[config.mk]
export PLATFORM = ihp-sg13g2
export DESIGN_NAME = rom_port_arbiter_flat
export DESIGN_NICKNAME = d
export VERILOG_FILES = /design/src/rtl/rom_port_arbiter_if.sv /design/src/rtl/rom_port_arbiter.sv /design/src/flat_wrapper.sv
export SDC_FILE = /design/constraint.sdc
export NUM_CORES = 1
export LEC_CHECK = 0
export ABC_AREA = 1
export BUFFER_PORTS_ARGS = -buffer_cell sg13g2_buf_2
export CAP_MARGIN = 20
export CORE_MARGIN = 22
export CORE_UTILIZATION = 46
export CTS_CLUSTER_DIAMETER = 50
export DETAILED_ROUTE_END_ITERATION = 16
export GPL_TIMING_DRIVEN = 0
export PLACE_DENSITY = 0.85
export RECOVER_POWER = 50
export SLEW_MARGIN = 10
export SYNTH_ARGS = -nofsm -noshare
export SYNTH_HDL_FRONTEND = slang
export SYNTH_SLANG_ARGS = --single-unit
[constraint.sdc]
create_clock -name Clk -period 1 [get_ports Clk]
set_clock_uncertainty 0.15 [all_clocks]
set_input_delay 0.1 -clock Clk [delete_from_list [all_inputs] [get_ports Clk]]
set_output_delay 0.1 -clock Clk [all_outputs]
set_load 0.005 [all_outputs]
[src/rtl/rom_port_arbiter_if.sv]
// ROM port arbiter bus: fetch and load request/grant/data
// channels plus the shared ROM address/data pair.
interface rom_port_arbiter_if #(
    parameter int ADDR_W = 16,
    parameter int DATA_W = 16
);
    logic              FetchReq;
    logic [ADDR_W-1:0] FetchAddr;
    logic              FetchGnt;
    logic              FetchValid;
    logic [DATA_W-1:0] FetchData;
    logic              LoadReq;
    logic [ADDR_W-1:0] LoadAddr;
    logic              LoadGnt;
    logic              LoadValid;
    logic [DATA_W-1:0] LoadData;
    logic [ADDR_W-1:0] RomAddress;
    logic [DATA_W-1:0] RomData;
    logic              Busy;

    modport slave (
        input  FetchReq, FetchAddr, LoadReq, LoadAddr, RomData,
        output FetchGnt, FetchValid, FetchData,
        output LoadGnt, LoadValid, LoadData, RomAddress, Busy
    );

    modport master (
        output FetchReq, FetchAddr, LoadReq, LoadAddr, RomData,
        input  FetchGnt, FetchValid, FetchData,
        input  LoadGnt, LoadValid, LoadData, RomAddress, Busy
    );
endinterface

[src/rtl/rom_port_arbiter.sv]
// Shares one ROM port between fetch and load with a fixed wait count.
// Optional macro ROM_ARB_ROUND_ROBIN_EN: round-robin instead of load-first.
module rom_port_arbiter #(
    parameter int ADDR_W      = 16,
    parameter int DATA_W      = 16,
    parameter int WAIT_CYCLES = 0,
    parameter int CNT_W       = 4
) (
    input  logic               Clk,
    input  logic               ResetN,
    rom_port_arbiter_if.slave  bus
);
    typedef enum logic { IDLE, ACCESS } state_t;
    typedef enum logic { FETCH, LOAD } owner_t;

    state_t            state_q;
    owner_t            owner_q;
    logic [CNT_W-1:0]  cnt_q;
    logic [ADDR_W-1:0] rom_addr_q, rom_addr_d;
    logic [DATA_W-1:0] fdata_q, ldata_q;
    logic              fvalid_q, lvalid_q;
    logic              accept;
    logic              win_load;
    logic              fetch_gnt, load_gnt, any_gnt;

`ifdef ROM_ARB_ROUND_ROBIN_EN
    owner_t            last_q;
`endif

    // Accept when idle or on the completion cycle of the current access
    always_comb begin
        accept = (state_q == IDLE) || (cnt_q == '0);
`ifdef ROM_ARB_ROUND_ROBIN_EN
        if (bus.FetchReq && bus.LoadReq)
            win_load = (last_q == FETCH);
        else
            win_load = bus.LoadReq;
`else
        win_load = bus.LoadReq;
`endif
        fetch_gnt  = accept && bus.FetchReq && !win_load;
        load_gnt   = accept && bus.LoadReq && win_load;
        any_gnt    = fetch_gnt || load_gnt;
        rom_addr_d = win_load ? bus.LoadAddr : bus.FetchAddr;
    end

    // Access sequencer: wait count, capture into owner's register, re-accept
    always_ff @(posedge Clk or negedge ResetN) begin
        if (!ResetN) begin
            state_q    <= IDLE;
            owner_q    <= FETCH;
            cnt_q      <= '0;
            rom_addr_q <= '0;
            fdata_q    <= '0;
            ldata_q    <= '0;
            fvalid_q   <= 1'b0;
            lvalid_q   <= 1'b0;
`ifdef ROM_ARB_ROUND_ROBIN_EN
            last_q     <= FETCH;
`endif
        end else begin
            fvalid_q <= 1'b0;
            lvalid_q <= 1'b0;
            if (state_q == ACCESS) begin
                if (cnt_q != '0) begin
                    cnt_q <= cnt_q - CNT_W'(1);
                end else begin
                    if (owner_q == LOAD) begin
                        ldata_q  <= bus.RomData;
                        lvalid_q <= 1'b1;
                    end else begin
                        fdata_q  <= bus.RomData;
                        fvalid_q <= 1'b1;
                    end
                    state_q <= IDLE;
                end
            end
            if (any_gnt) begin
                rom_addr_q <= rom_addr_d;
                owner_q    <= load_gnt ? LOAD : FETCH;
                cnt_q      <= CNT_W'(WAIT_CYCLES);
                state_q    <= ACCESS;
`ifdef ROM_ARB_ROUND_ROBIN_EN
                last_q     <= load_gnt ? LOAD : FETCH;
`endif
            end
        end
    end

    // Grants are forced low while reset is asserted
    assign bus.FetchGnt   = fetch_gnt && ResetN;
    assign bus.LoadGnt    = load_gnt && ResetN;
    assign bus.FetchValid = fvalid_q;
    assign bus.FetchData  = fdata_q;
    assign bus.LoadValid  = lvalid_q;
    assign bus.LoadData   = ldata_q;
    assign bus.RomAddress = rom_addr_q;
    assign bus.Busy       = (state_q == ACCESS);
endmodule
[src/flat_wrapper.sv]
// flat-port wrapper written by rule: the top's interface ports become plain ports
module rom_port_arbiter_flat 
#(
    parameter int ADDR_W      = 16,
    parameter int DATA_W      = 16,
    parameter int WAIT_CYCLES = 0,
    parameter int CNT_W       = 4
)
  (Clk, ResetN, bus_FetchReq, bus_FetchAddr, bus_LoadReq, bus_LoadAddr, bus_RomData, bus_FetchGnt, bus_FetchValid, bus_FetchData, bus_LoadGnt, bus_LoadValid, bus_LoadData, bus_RomAddress, bus_Busy);
  rom_port_arbiter_if #(.ADDR_W(ADDR_W), .DATA_W(DATA_W)) bus_i ();
  input  logic Clk;
  input  logic ResetN;
  input wire logic [$bits(bus_i.FetchReq)-1:0] bus_FetchReq;
  input wire logic [$bits(bus_i.FetchAddr)-1:0] bus_FetchAddr;
  input wire logic [$bits(bus_i.LoadReq)-1:0] bus_LoadReq;
  input wire logic [$bits(bus_i.LoadAddr)-1:0] bus_LoadAddr;
  input wire logic [$bits(bus_i.RomData)-1:0] bus_RomData;
  output wire logic [$bits(bus_i.FetchGnt)-1:0] bus_FetchGnt;
  output wire logic [$bits(bus_i.FetchValid)-1:0] bus_FetchValid;
  output wire logic [$bits(bus_i.FetchData)-1:0] bus_FetchData;
  output wire logic [$bits(bus_i.LoadGnt)-1:0] bus_LoadGnt;
  output wire logic [$bits(bus_i.LoadValid)-1:0] bus_LoadValid;
  output wire logic [$bits(bus_i.LoadData)-1:0] bus_LoadData;
  output wire logic [$bits(bus_i.RomAddress)-1:0] bus_RomAddress;
  output wire logic [$bits(bus_i.Busy)-1:0] bus_Busy;
  assign bus_i.FetchReq = bus_FetchReq;
  assign bus_i.FetchAddr = bus_FetchAddr;
  assign bus_i.LoadReq = bus_LoadReq;
  assign bus_i.LoadAddr = bus_LoadAddr;
  assign bus_i.RomData = bus_RomData;
  assign bus_FetchGnt = bus_i.FetchGnt;
  assign bus_FetchValid = bus_i.FetchValid;
  assign bus_FetchData = bus_i.FetchData;
  assign bus_LoadGnt = bus_i.LoadGnt;
  assign bus_LoadValid = bus_i.LoadValid;
  assign bus_LoadData = bus_i.LoadData;
  assign bus_RomAddress = bus_i.RomAddress;
  assign bus_Busy = bus_i.Busy;
  rom_port_arbiter #(.ADDR_W(ADDR_W), .DATA_W(DATA_W), .WAIT_CYCLES(WAIT_CYCLES), .CNT_W(CNT_W)) u_core (.Clk(Clk), .ResetN(ResetN), .bus(bus_i));
endmodule
Word level (Yosys, flattened, before mapping)
Cells that the tools add are included.

Add/subtract/negate cells: 1. $mul: 0. Div/mod/pow operators: 0. Order comparisons: 0. Equality and inequality tests: 0. Shifts and indexed selects: 0. Multiplexer cells: 14. Bitwise gates (word level): 3. Reductions and logical operators: 16.

Operators with widths (count): 16-bit 2-to-1 mux (1); 4-bit 2-to-1 mux (3); 1-bit 2-to-1 mux (10); 1-bit logical AND (6); 3-bit AND reduction (2); 4-bit zero test (1); 2-bit nonzero test (2); 4-bit nonzero test (1); 4-bit by 1-bit subtractor with 4-bit output, second input constant (1); 1-bit NOT (3); 1-bit logical OR (2); 2-bit AND reduction (1); 1-bit zero test (1).

Bits in registers: 56. Latch bits: 0. Memory bits (writable): 0. Bits in read-only memories: 0. Bits of input ports: 52. Output and inout bits: 53. Memories kept: 0.

Logic depth before layout (Yosys ltp)
Gate-level depths: netlist of the first run.

Depth in word-level cells: 7. Mapped depth: 7.

Worst setup path after synthesis of the first run
Ideal clock, no wire load.

Kind: register to register. From: register u_core.cnt_q[0]. To: register u_core.fdata_q[0], in the netlist u_core.bus.FetchData[0]. Setup time: 118 ps. Arrival time: 787 ps. Required time: 732 ps. Slack: -55 ps. Stages on the path, launching flop included: 7. Path buffers: 1. Path through: dfrbpq_1 > nor2_2 > nand3_1 > nor2_2 > buf_8 > nand3_1 > nand2_1.

Longest elaborated chain between the ends: 3.

RTL lines: start: declaration (line rom_port_arbiter.sv:18) `logic [CNT_W-1:0] cnt_q;`; start signal: assignment (line rom_port_arbiter.sv:66) `cnt_q <= cnt_q - CNT_W'(1);`; start signal: assignment (line rom_port_arbiter.sv:81) `cnt_q <= CNT_W'(WAIT_CYCLES);`; 4-bit nonzero test (line rom_port_arbiter.sv:65) `if (cnt_q != '0) begin`; 1-bit NOT (no source line); 3-bit AND reduction (no source line); end signal: assignment (line rom_port_arbiter.sv:72) `fdata_q <= bus.RomData;`; end: declaration (line rom_port_arbiter.sv:20) `logic [DATA_W-1:0] fdata_q, ldata_q;`.

No other way between the ends. A chain may end at the register's enable or synchronous reset.

Worst setup path in the final report of the first run
From: register u_core.cnt_q[1]. To: register u_core.ldata_q[5], in the netlist u_core.bus.LoadData[5].

Longest elaborated chain between the ends: 3.

RTL lines: 4-bit nonzero test (line rom_port_arbiter.sv:65); 1-bit NOT (no source line); 3-bit AND reduction (no source line); end signal: assignment (line rom_port_arbiter.sv:69) `ldata_q <= bus.RomData;`; end: declaration (line rom_port_arbiter.sv:20).

No other way between the ends.

==> impl_metrics.tcl, run 1 <==
set metrics [dict create \
    worstRegToRegCells 9 \
    layout-drive-gt1-share_pct 34.6 \
    layout_commonest_cell "buf_2" \
    p_leak_nw 263 \
    avgRoutedWirePerCell_microns 28.2 \
    syn_avg_cell_area_sq_um 16.2 \
    p_sw_share_pct 18.8 \
    post-route-util_pct 72.1 \
    fin_nets 571 \
    ios 105 \
    drv_fanout 0 \
    yosys.area.top_type "dfrbpq_1" \
    syn_area_sq_um 4910 \
    num_vias 2938 \
    tightest_slew_ns 0.252 \
    hold_viol 0 \
    synth_warnings 1 \
    power_density_nw_per_um2 674 \
    clock_power_share_pct 17.3 \
    period_needed_ns 1.19 \
    grt_pass1_wl_microns 21700 \
    power_frac_comb_pct 16.9 \
    cts_tree "done" \
    peakVddDrop_mv 8.62 \
    critPathMaxStageDelay_ns 0.19 \
    crit_path_end_kind "flip-flop" \
    synth_nets 356 \
    initial_core_util_pct 46.6 \
    critical-path-slowest-cell "dfrbpq_2" \
    core_sq_um 10500 \
    period_share_pct 119 \
    viasPerCell 5.62 \
    slew_headroom_pct 89.9 \
    io_buffers 103 \
    hold_ws_ns 0.0128 \
    synth-seq-area-share_pct 55.9 \
    worst_setup_path_start_kind "flip-flop" \
    area_growth_pct 54.8 \
    cp_cell_sequence "nor2_2 -> nand3_1 -> buf_1 -> nor2_2 -> buf_2 -> buf_8 -> buf_16 -> nand3_1 -> nand2_1" \
    cp_data_arrival_time_ns 1.17 \
    drt_iter0_drc 203 \
    num_rows 27 \
    synth_cells 304 \
    dieHeight_microns 147 \
    overflow 0 \
    drv_slew 0 \
    cts_root_buf "buf_4" \
    status "complete, but fails checks" \
    grt_max_degree 9 \
    cts_buffers 9 \
    intPower_mw 4.16 \
    clockBufferDepth 2 \
    post-route-drc-count 0 \
    layout_common_cells "99 x buf_2, 91 x nand2_1, 56 x buf_1" \
    nWellTaps 0 \
    crit_type "reg2reg" \
    rsz0062_at_grt "true" \
    maxCapViolCount 0 \
    clk_latency_ns 0.23 \
    cts.sinks 56 \
    h-tree-depth 3 \
    place_inst 432 \
    crit_fanout 8 \
    power_switching_mw 0.962 \
    grtUsageTotal_pct 9.22 \
    violations "setup timing" \
    dieArea_sq_um 21700 \
    path_depth 9 \
    crit_family "simple AND/OR/NAND/NOR gates" \
    setup_slack_ns -0.195 \
    synth_top_area_share_pct 55.9 \
    worstHoldPathCells 5 \
    wl_microns 14700 \
    gp_congestion 0.610 \
    final_cells 523 \
    path_buf_inv 4 \
    die_w_microns 147 \
    max_freq_mhz 837 \
    seqPwrFrac_pct 65.8 \
    num_antenna_cells 0 \
    synthTopCellsByArea "dfrbpq_1 56%, nand2_1 15%, nand3_1 9.8%, nand2_2 4.9%, buf_8 3.4%" \
    hpwlAfterDp_microns 9410 \
    antenna_found_initial 0 \
    dr.pass1.iters 4 \
    finalSetupViolations 57 \
    grt_pass1_vias 3002 \
    yosysUniqueCellTypes 20 \
    hp-class "in2reg" \
    ys_ff_latch 56 \
    clk_pin_slew_worst_paths_ns 0.06 \
    critPathRequiredTime_ns 0.97 \
    ant_nets 0 \
]
-- power groups by stage --
stage	Combinational [mW]	Sequential, mW	Clock, mW
after floorplan	0.263	3.40	0
after global placement	0.616	3.40	0
after detailed placement	0.657	3.40	0
after CTS	0.843	3.37	0.898
after global routing	0.937	3.39	0.982
final	0.867	3.37	0.884
-- final timing paths --
kind	startpoint	end	slack (ns)
setup / recovery	u_core.cnt_q[1]	u_core.bus.LoadData[5]	-0.19
hold / removal	bus_FetchAddr[5]	u_core.bus.RomAddress[5]	0.01
setup reg to reg	u_core.cnt_q[1]	u_core.bus.LoadData[5]	-0.19
hold reg to reg	u_core.bus.RomAddress[4]	u_core.bus.RomAddress[4]	0.14
max in group asynchronous	ResetN	u_core.bus.LoadValid	0.03
min in group asynchronous	ResetN	u_core.bus.LoadData[9]	0.17
-- metal layers --
| layer | vias up | track usage, % | wire [microns] |
|---|---|---|---|
| Metal1 | 1445 | - | - |
| Metal2 | 1350 | 23.9 | 7360 |
| Metal3 | 143 | 13.8 | 6340 |
| Metal4 | 0 | 0.537 | 1040 |
| Metal5 | - | 0 | 0 |
-- final cells by class --
cell class | count | area [sq um]
fill | 431 | 2930
sequential | 56 | 2750
timing repair buffer | 206 | 2440
multi-input combinational | 206 | 1800
buffer | 16 | 274
clock buffer | 15 | 174
inverter | 24 | 161
-- timing repair --
| item | CTS | global route |
|---|---|---|
| pin swaps | 8 | 7 |
| cloned | 0 | 0 |
| setup endpoints to repair | 65 | 66 |
| setup buffers | 32 | 7 |
| hold buffers | 46 | 1 |
| endpoints found under the hold margin | 53 | 2 |
| resized for setup | 58 | 10 |
-- sequential cells by signal, summed over array words and instances (netlist names) --
signal,count
u_core.bus.FetchData,16
u_core.bus.LoadData,16
u_core.bus.RomAddress,16
u_core.cnt_q,4
u_core.bus.Busy,1
u_core.bus.FetchValid,1
u_core.bus.LoadValid,1
u_core.owner_q,1
-- logic make-up after synthesis --
family          Yosys count  synth area share (%)
simple gates            188                  32.1
xor+xnor                  2                 0.591
buf+inv                  42                  8.46
compound gates           16                  2.96
flops                    56                  55.9
-- worst reg2reg max path, stage delays in order, from the launching register on --
cell,delay [ns]
dfrbpq_2,0.19
nor2_2,0.06
nand3_1,0.11
buf_1,0.10
nor2_2,0.07
buf_2,0.10
buf_8,0.08
buf_16,0.07
nand3_1,0.09
nand2_1,0.06
-- per-stage QoR --
stage	area, sq um	setup TNS [ns]	power, mW	setup WS [ns]
2_1_floorplan	4910	-1.30	3.66	-0.0349
3_3_place_gp	5850	-14.89	4.01	-0.319
3_5_place_dp	6030	-20.13	4.06	-0.423
4_1_cts	7570	-7.26	5.11	-0.179
5_1_grt	7600	-12.72	5.30	-0.277
6_report	7600	-8.14	5.12	-0.195
-- Yosys cell counts --
cell type / number
nor2_2: 3
dfrbpq_1: 56
buf_8: 7
nand4_1: 2
nand3_1: 53
xnor2_1: 2
inv_1: 20
nor3_2: 1
buf_4: 1
nand2b_1: 2
buf_1: 4
inv_8: 1
nand2_2: 22
buf_2: 6
inv_4: 1
nor3_1: 2
nand2_1: 102
nor2b_1: 1
o21ai_1: 16
inv_2: 2
(Power assumes the default switching activity.)
==> inputs of run 2 (changes only) <==
CORE_UTILIZATION = 54   (was 46)
PLACE_DENSITY = 0.93   (was 0.85)
clock period = 1.5 ns   (was 1 ns; I/O delays follow)
==> run 2 against run 1 <==
  * The run now ends clean
  * Worst setup slack gained 0.26 ns
  * Highest routed layer is now Metal5
  * Die area shrank 11%
  * Clock-buffer cell count shrank 6
  * Critical endpoint is now u_core.bus.LoadData[10]
  * Global-route usage shrank 0.93 points
  * Flip-flop and latch count is the same
  * Cell area shrank 16%
  * Critical path depth shrank 2
==> impl_metrics.tcl, run 2 (synthesis results as in run 1) <==
set metrics [dict create \
    status "complete, no violations" \
    num_rows 25 \
    peakVddDrop_mv 5.76 \
    p_leak_nw 205 \
    postCtsSetupBuffers 0 \
    die_w_microns 139 \
    clk_latency_ns 0.23 \
    layout_common_cells "102 x nand2_1, 76 x buf_2, 62 x buf_1" \
    gp_congestion 0.613 \
    grtUsageTotal_pct 8.29 \
    antenna_found_initial 0 \
    drt_iter0_drc 147 \
    hpwlAfterDp_microns 9150 \
    grt_pass1_wl_microns 17900 \
    cts.sinks 56 \
    fin_area_sq_um 6380 \
    period_share_pct 95.3 \
    drv_fanout 0 \
    post-route-drc-count 0 \
    core_sq_um 8980 \
    maxCapViolCount 0 \
    critPathRequiredTime_ns 1.45 \
    fin_nets 512 \
    io_buffers 103 \
    dieArea_sq_um 19400 \
    cts_buffers 9 \
    grt_max_degree 11 \
    crit_path_end_kind "flip-flop" \
    num_antenna_cells 0 \
    power_frac_comb_pct 13.8 \
    clockBufferDepth 2 \
    wl_microns 11600 \
    p_sw_share_pct 17.7 \
    cts_root_buf "buf_4" \
    place_inst 431 \
    tns_ns 0 \
    nWellTaps 0 \
    ios 105 \
    p_total_mw 3.19 \
    worst_setup_path_start_kind "flip-flop" \
    avgRoutedWirePerCell_microns 25.3 \
    dieHeight_microns 139 \
    layout_commonest_cell "nand2_1" \
    setup_slack_ns 0.0701 \
    dr.pass1.iters 4 \
    dpl_worst_slack_ns 0.0984 \
    final_cells 458 \
    num_vias 2565 \
    hold_viol 0 \
    slew_headroom_pct 90.9 \
    postPlaceCellArea_sq_um 6020 \
    ant_nets 0 \
    cp_data_arrival_time_ns 1.38 \
    power_switching_mw 0.566 \
    drv_slew 0 \
    max_freq_mhz 699 \
    tightest_slew_ns 0.227 \
    seqPwrFrac_pct 70.2 \
    layout-drive-gt1-share_pct 27.3 \
    viasPerCell 5.60 \
    intPower_mw 2.63 \
    crit_type "reg2reg" \
    area_growth_pct 30.0 \
    crit_fanout 8 \
    finalSetupViolations 0 \
    initial_core_util_pct 54.7 \
    rsz0062_at_grt "true" \
    hp-class "in2reg" \
    period_needed_ns 1.43 \
    grt_pass1_vias 2639 \
    overflow 0 \
    h-tree-depth 3 \
    cts_tree "done" \
    clock_power_share_pct 16.0 \
    clk_pin_slew_worst_paths_ns 0.05 \
    power_density_nw_per_um2 500 \
]
-- run 2: cell count changes in the layout (fill, tap and decap cells not counted), sizes merged --
cell	delta
buf	-35
dlygate4sd3	-30
-- run 2: layout make-up --
class / instances / area, sq um
clock buffers: 9 / 131
plain buffers: 18 / 263
flip-flops and latches: 56 / 2750
repair buffers: 145 / 1330
inverters: 24 / 152
multi-input cells: 206 / 1760
fillers: 440 / 2600
-- run 2: timing repair --
| item | in CTS | in global routing |
|---|---|---|
| endpoints found under the setup margin | 0 | 16 |
| gates resized for setup | 0 | 4 |
| hold buffers | 17 | 0 |
| endpoints found under the hold margin | 34 | 0 |
-- run 2: worst paths after layout --
check	slack (ns)	start	endpoint	cells past startpoint
hold / removal	0.03	bus_LoadAddr[14]	u_core.bus.RomAddress[14]	5
min in group asynchronous	0.32	ResetN	u_core.bus.LoadData[8]	3
max in group asynchronous	0.59	ResetN	u_core.bus.RomAddress[13]	4
setup reg to reg	0.07	u_core.cnt_q[1]	u_core.bus.LoadData[10]	7
setup / recovery	0.07	u_core.cnt_q[1]	u_core.bus.LoadData[10]	7
hold reg to reg	0.14	u_core.bus.RomAddress[12]	u_core.bus.RomAddress[12]	2
-- run 2: worst max-delay path: stages (launching register included) --
cell and delay (ns):
dfrbpq_1 0.23, nor2_2 0.08, nand3_1 0.14, nor2_2 0.19, buf_8 0.12, buf_1 0.16
nand3_1 0.13, nand2_1 0.09
-- run 2: per-stage QoR --
| stage | util [%] | hold slack [ns] |
|---|---|---|
| 3_3_place_gp | 65.1 | 0.124 |
| 2_1_floorplan | - | 0.0970 |
| 4_1_cts | 71.6 | 0.0136 |
| 5_1_grt | 71.1 | 0.0230 |
| 3_5_place_dp | 67.0 | 0.127 |
| 6_report | 71.1 | 0.0297 |
-- run 2: metal layers --
| layer | vias up | routed length, microns | GRT usage, % |
|---|---|---|---|
| Metal1 | 1322 | - | - |
| Metal2 | 1179 | 5930 | 20.8 |
| Metal3 | 62 | 5250 | 13.2 |
| Metal4 | 2 | 396 | 0.0484 |
| Metal5 | - | 25 | 0 |
-- run 2: power groups by stage --
stage          combinational (mW)  sequential (mW)  clock (mW)
4_1_cts                     0.463             2.24       0.520
3_3_place_gp                0.405             2.26           0
3_5_place_dp                0.434             2.27           0
5_1_grt                     0.489             2.25       0.575
6_report                    0.442             2.24       0.510
2_1_floorplan               0.173             2.26           0
==> inputs of run 3 (changes only) <==
ABC_AREA = not set   (was 1)
CORE_UTILIZATION = 53   (was 54)
PLACE_DENSITY = 0.94   (was 0.93)
==> run 3 against run 2 <==
  * Routed wire length fell by 15%
  * Combinational power decreased by 0.9%
  * Hold slack gained 0.015 ns
  * Worst setup slack got worse by 0.015 ns
  * First-iteration DRC count decreased by 50%
  * Largest power group unchanged
  * Sequential share of layout area grew 4.8 points
  * Non-clock buffer count is 16 lower
  * Core utilization rose by 2.5 points
  * Critical endpoint is now u_core.bus.RomAddress[7]
  * Cell area shrank 10%
  * Fmax decreased by 1.0%
  * Register-to-register slack worse by 0.02 ns
  * Sequential power about the same
  * Critical path type unchanged
==> impl_metrics.tcl, run 3 <==
set metrics [dict create \
    status "complete, no violations" \
    period_share_pct 96.3 \
    synth-seq-area-share_pct 63.5 \
    synth_top_area_share_pct 63.5 \
    hold_viol 0 \
    yosys.area.top_type "dfrbpq_1" \
    drv_fanout 0 \
    rr_startpoint "u_core.cnt_q[0]" \
    yosysMostFrequentCell "mux2_1" \
    layout-drive-gt1-share_pct 28.8 \
    slew_headroom_pct 90.8 \
    area_growth_pct 32.9 \
    antenna_found_initial 0 \
    crit_path_end_kind "flip-flop" \
    dieHeight_microns 134 \
    synth_commonest_cells "58 x mux2_1, 56 x dfrbpq_1, 6 x inv_1, 6 x mux2_2" \
    worstRegToRegCells 5 \
    clock_power_share_pct 15.9 \
    p_total_mw 3.21 \
    cts.sinks 56 \
    synth_warnings 1 \
    fin_area_sq_um 5740 \
    grtUsageTotal_pct 7.51 \
    seqPwrFrac_pct 70.4 \
    nWellTaps 0 \
    post-route-drc-count 0 \
    avgRoutedWirePerCell_microns 31.8 \
    worstHoldPathCells 3 \
    synth_flop_cell "dfrbpq_1" \
    cts_root_buf "buf_4" \
    syn_avg_cell_area_sq_um 26.8 \
    synth_nets 213 \
    holdCritStartpoint "bus_LoadAddr[6]" \
    grt_max_degree 9 \
    h-tree-depth 3 \
    die_w_microns 134 \
    critPathRequiredTime_ns 1.46 \
    dpl_worst_slack_ns -0.0664 \
    crit_type "reg2reg" \
    overflow 0 \
    maxCapViolCount 0 \
    layout_commonest_cell "buf_2" \
    worst_setup_path_start_kind "flip-flop" \
    whs_endpoint "u_core.bus.RomAddress[6]" \
    grt_pass1_vias 1957 \
    p_leak_nw 175 \
    io_buffers 104 \
    synthTopCellsByArea "dfrbpq_1 64%, mux2_1 24%, mux2_2 2.8%, buf_2 0.84%, o21ai_1 0.84%" \
    critPathMaxStageDelay_ns 0.30 \
    power_frac_comb_pct 13.6 \
    power_density_nw_per_um2 559 \
    hp-class "in2reg" \
    power_switching_mw 0.521 \
    num_antenna_cells 0 \
    crit_family "simple AND/OR/NAND/NOR gates" \
    gp_congestion 0.602 \
    yosysUniqueCellTypes 24 \
    tns_ns 0 \
    viasPerCell 5.58 \
    tightest_slew_ns 0.231 \
    setup_slack_ns 0.0550 \
    period_needed_ns 1.44 \
    postPlaceCellArea_sq_um 5380 \
    cp_data_arrival_time_ns 1.41 \
    max_freq_mhz 692 \
    grt_pass1_wl_microns 14400 \
    ys_ff_latch 56 \
    clockBufferDepth 2 \
    crit_fanout 8 \
    hold_ws_ns 0.0445 \
    ant_nets 0 \
    drv_slew 0 \
    wl_microns 9840 \
    clk_latency_ns 0.23 \
    syn_area_sq_um 4320 \
    peakVddDrop_mv 3.40 \
    synth_cells 161 \
    hpwlAfterDp_microns 7550 \
    reg2reg_setup_slack_ns 0.06 \
    intPower_mw 2.69 \
    cp_cell_sequence "or4_2 -> a21oi_2 -> buf_8 -> buf_1 -> mux2_1" \
    finalSetupViolations 0 \
    cts_tree "done" \
    num_vias 1723 \
    path_buf_inv 2 \
    rsz0062_at_grt "false" \
    dieArea_sq_um 18000 \
    r2r-end "u_core.bus.RomAddress[7]" \
    num_rows 23 \
    core_sq_um 7800 \
    p_sw_share_pct 16.2 \
    cts_buffers 9 \
    drt_iter0_drc 74 \
    initial_core_util_pct 55.3 \
    fin_nets 363 \
    ios 105 \
    critical-path-slowest-cell "or4_2" \
    dr.pass1.iters 4 \
    layout_common_cells "67 x buf_2, 60 x buf_1, 58 x mux2_1" \
    clk_pin_slew_worst_paths_ns 0.05 \
]
==> run 3: cell types whose count changed in the layout (fill, tap and decap cells not counted), sizes merged, moves of 4 or more <==
cell	before	now
nand2	124	2
buf	155	138
a21oi	0	4
mux2	0	64
inv	24	6
o21ai	16	4
nand3	53	0
==> run 3: worst max path at each step <==
stage                               start                        end  slack [ns]  depth (start not counted)
after global placement             ResetN               bus_FetchGnt        0.11                          3
after global routing      u_core.cnt_q[0]   u_core.bus.RomAddress[7]       0.003                          5
after detailed placement  u_core.cnt_q[0]   u_core.bus.RomAddress[7]       -0.07                          5
after floorplan           u_core.cnt_q[0]  u_core.bus.RomAddress[10]        0.28                          4
final                     u_core.cnt_q[0]   u_core.bus.RomAddress[7]        0.06                          5
after CTS                 u_core.cnt_q[0]               bus_FetchGnt        0.05                          4
==> run 3: power groups by stage <==
stage	clock, mW	combinational, mW	sequential (mW)
floorplan	0	0.179	2.28
global placement	0	0.415	2.28
detailed placement	0	0.439	2.28
CTS	0.522	0.466	2.26
global route	0.569	0.475	2.27
finish	0.511	0.438	2.26
==> run 3: final cells by class <==
cell class,instances,area [sq um]
Inverter,6,32.7
Fill cell,334,2060
Clock buffer,9,131
Sequential cell,56,2740
Multi-Input combinational cell,91,1460
Timing Repair Buffer,139,1290
Buffer,8,88.9
==> run 3: cell families after synthesis <==
| kind of cell | Yosys count | share of synthesized area, % |
|---|---|---|
| and+or+nand+nor | 17 | 4.12 |
| DFF | 56 | 63.5 |
| AOI/OAI and AO/OA | 10 | 2.39 |
| muxes | 64 | 27.1 |
| buffers and inverters | 14 | 2.82 |
==> run 3: worst register-to-register path, stage by stage, from the launching register on <==
cell and delay [ns]:
dfrbpq_1 0.23, or4_2 0.30, a21oi_2 0.12, buf_8 0.11, buf_1 0.19, mux2_1 0.22
==> run 3: what timing repair did <==
| item | 4_1_cts | 5_1_grt |
|---|---|---|
| hold buffers | 17 | 1 |
| pin swaps | 1 | 0 |
| gates resized for setup | 0 | 3 |
| endpoints found under the hold margin | 33 | 2 |
| setup buffers | 1 | 0 |
| setup endpoints to repair | 8 | 8 |
==> run 3: per-layer routing <==
layer	GRT usage [%]	wire length, microns	part of all wire, %
Metal4	0	54	0.55
Metal2	17.7	4820	49
Metal3	12.9	4960	50
Metal5	0	0	0
==> run 3: through the flow <==
step                      util (%)  instances
final                         73.5        309
after global routing          73.5        309
after CTS                     74.2        308
after detailed placement      68.9        281
after global placement        67.4        265
after floorplan                  -        161
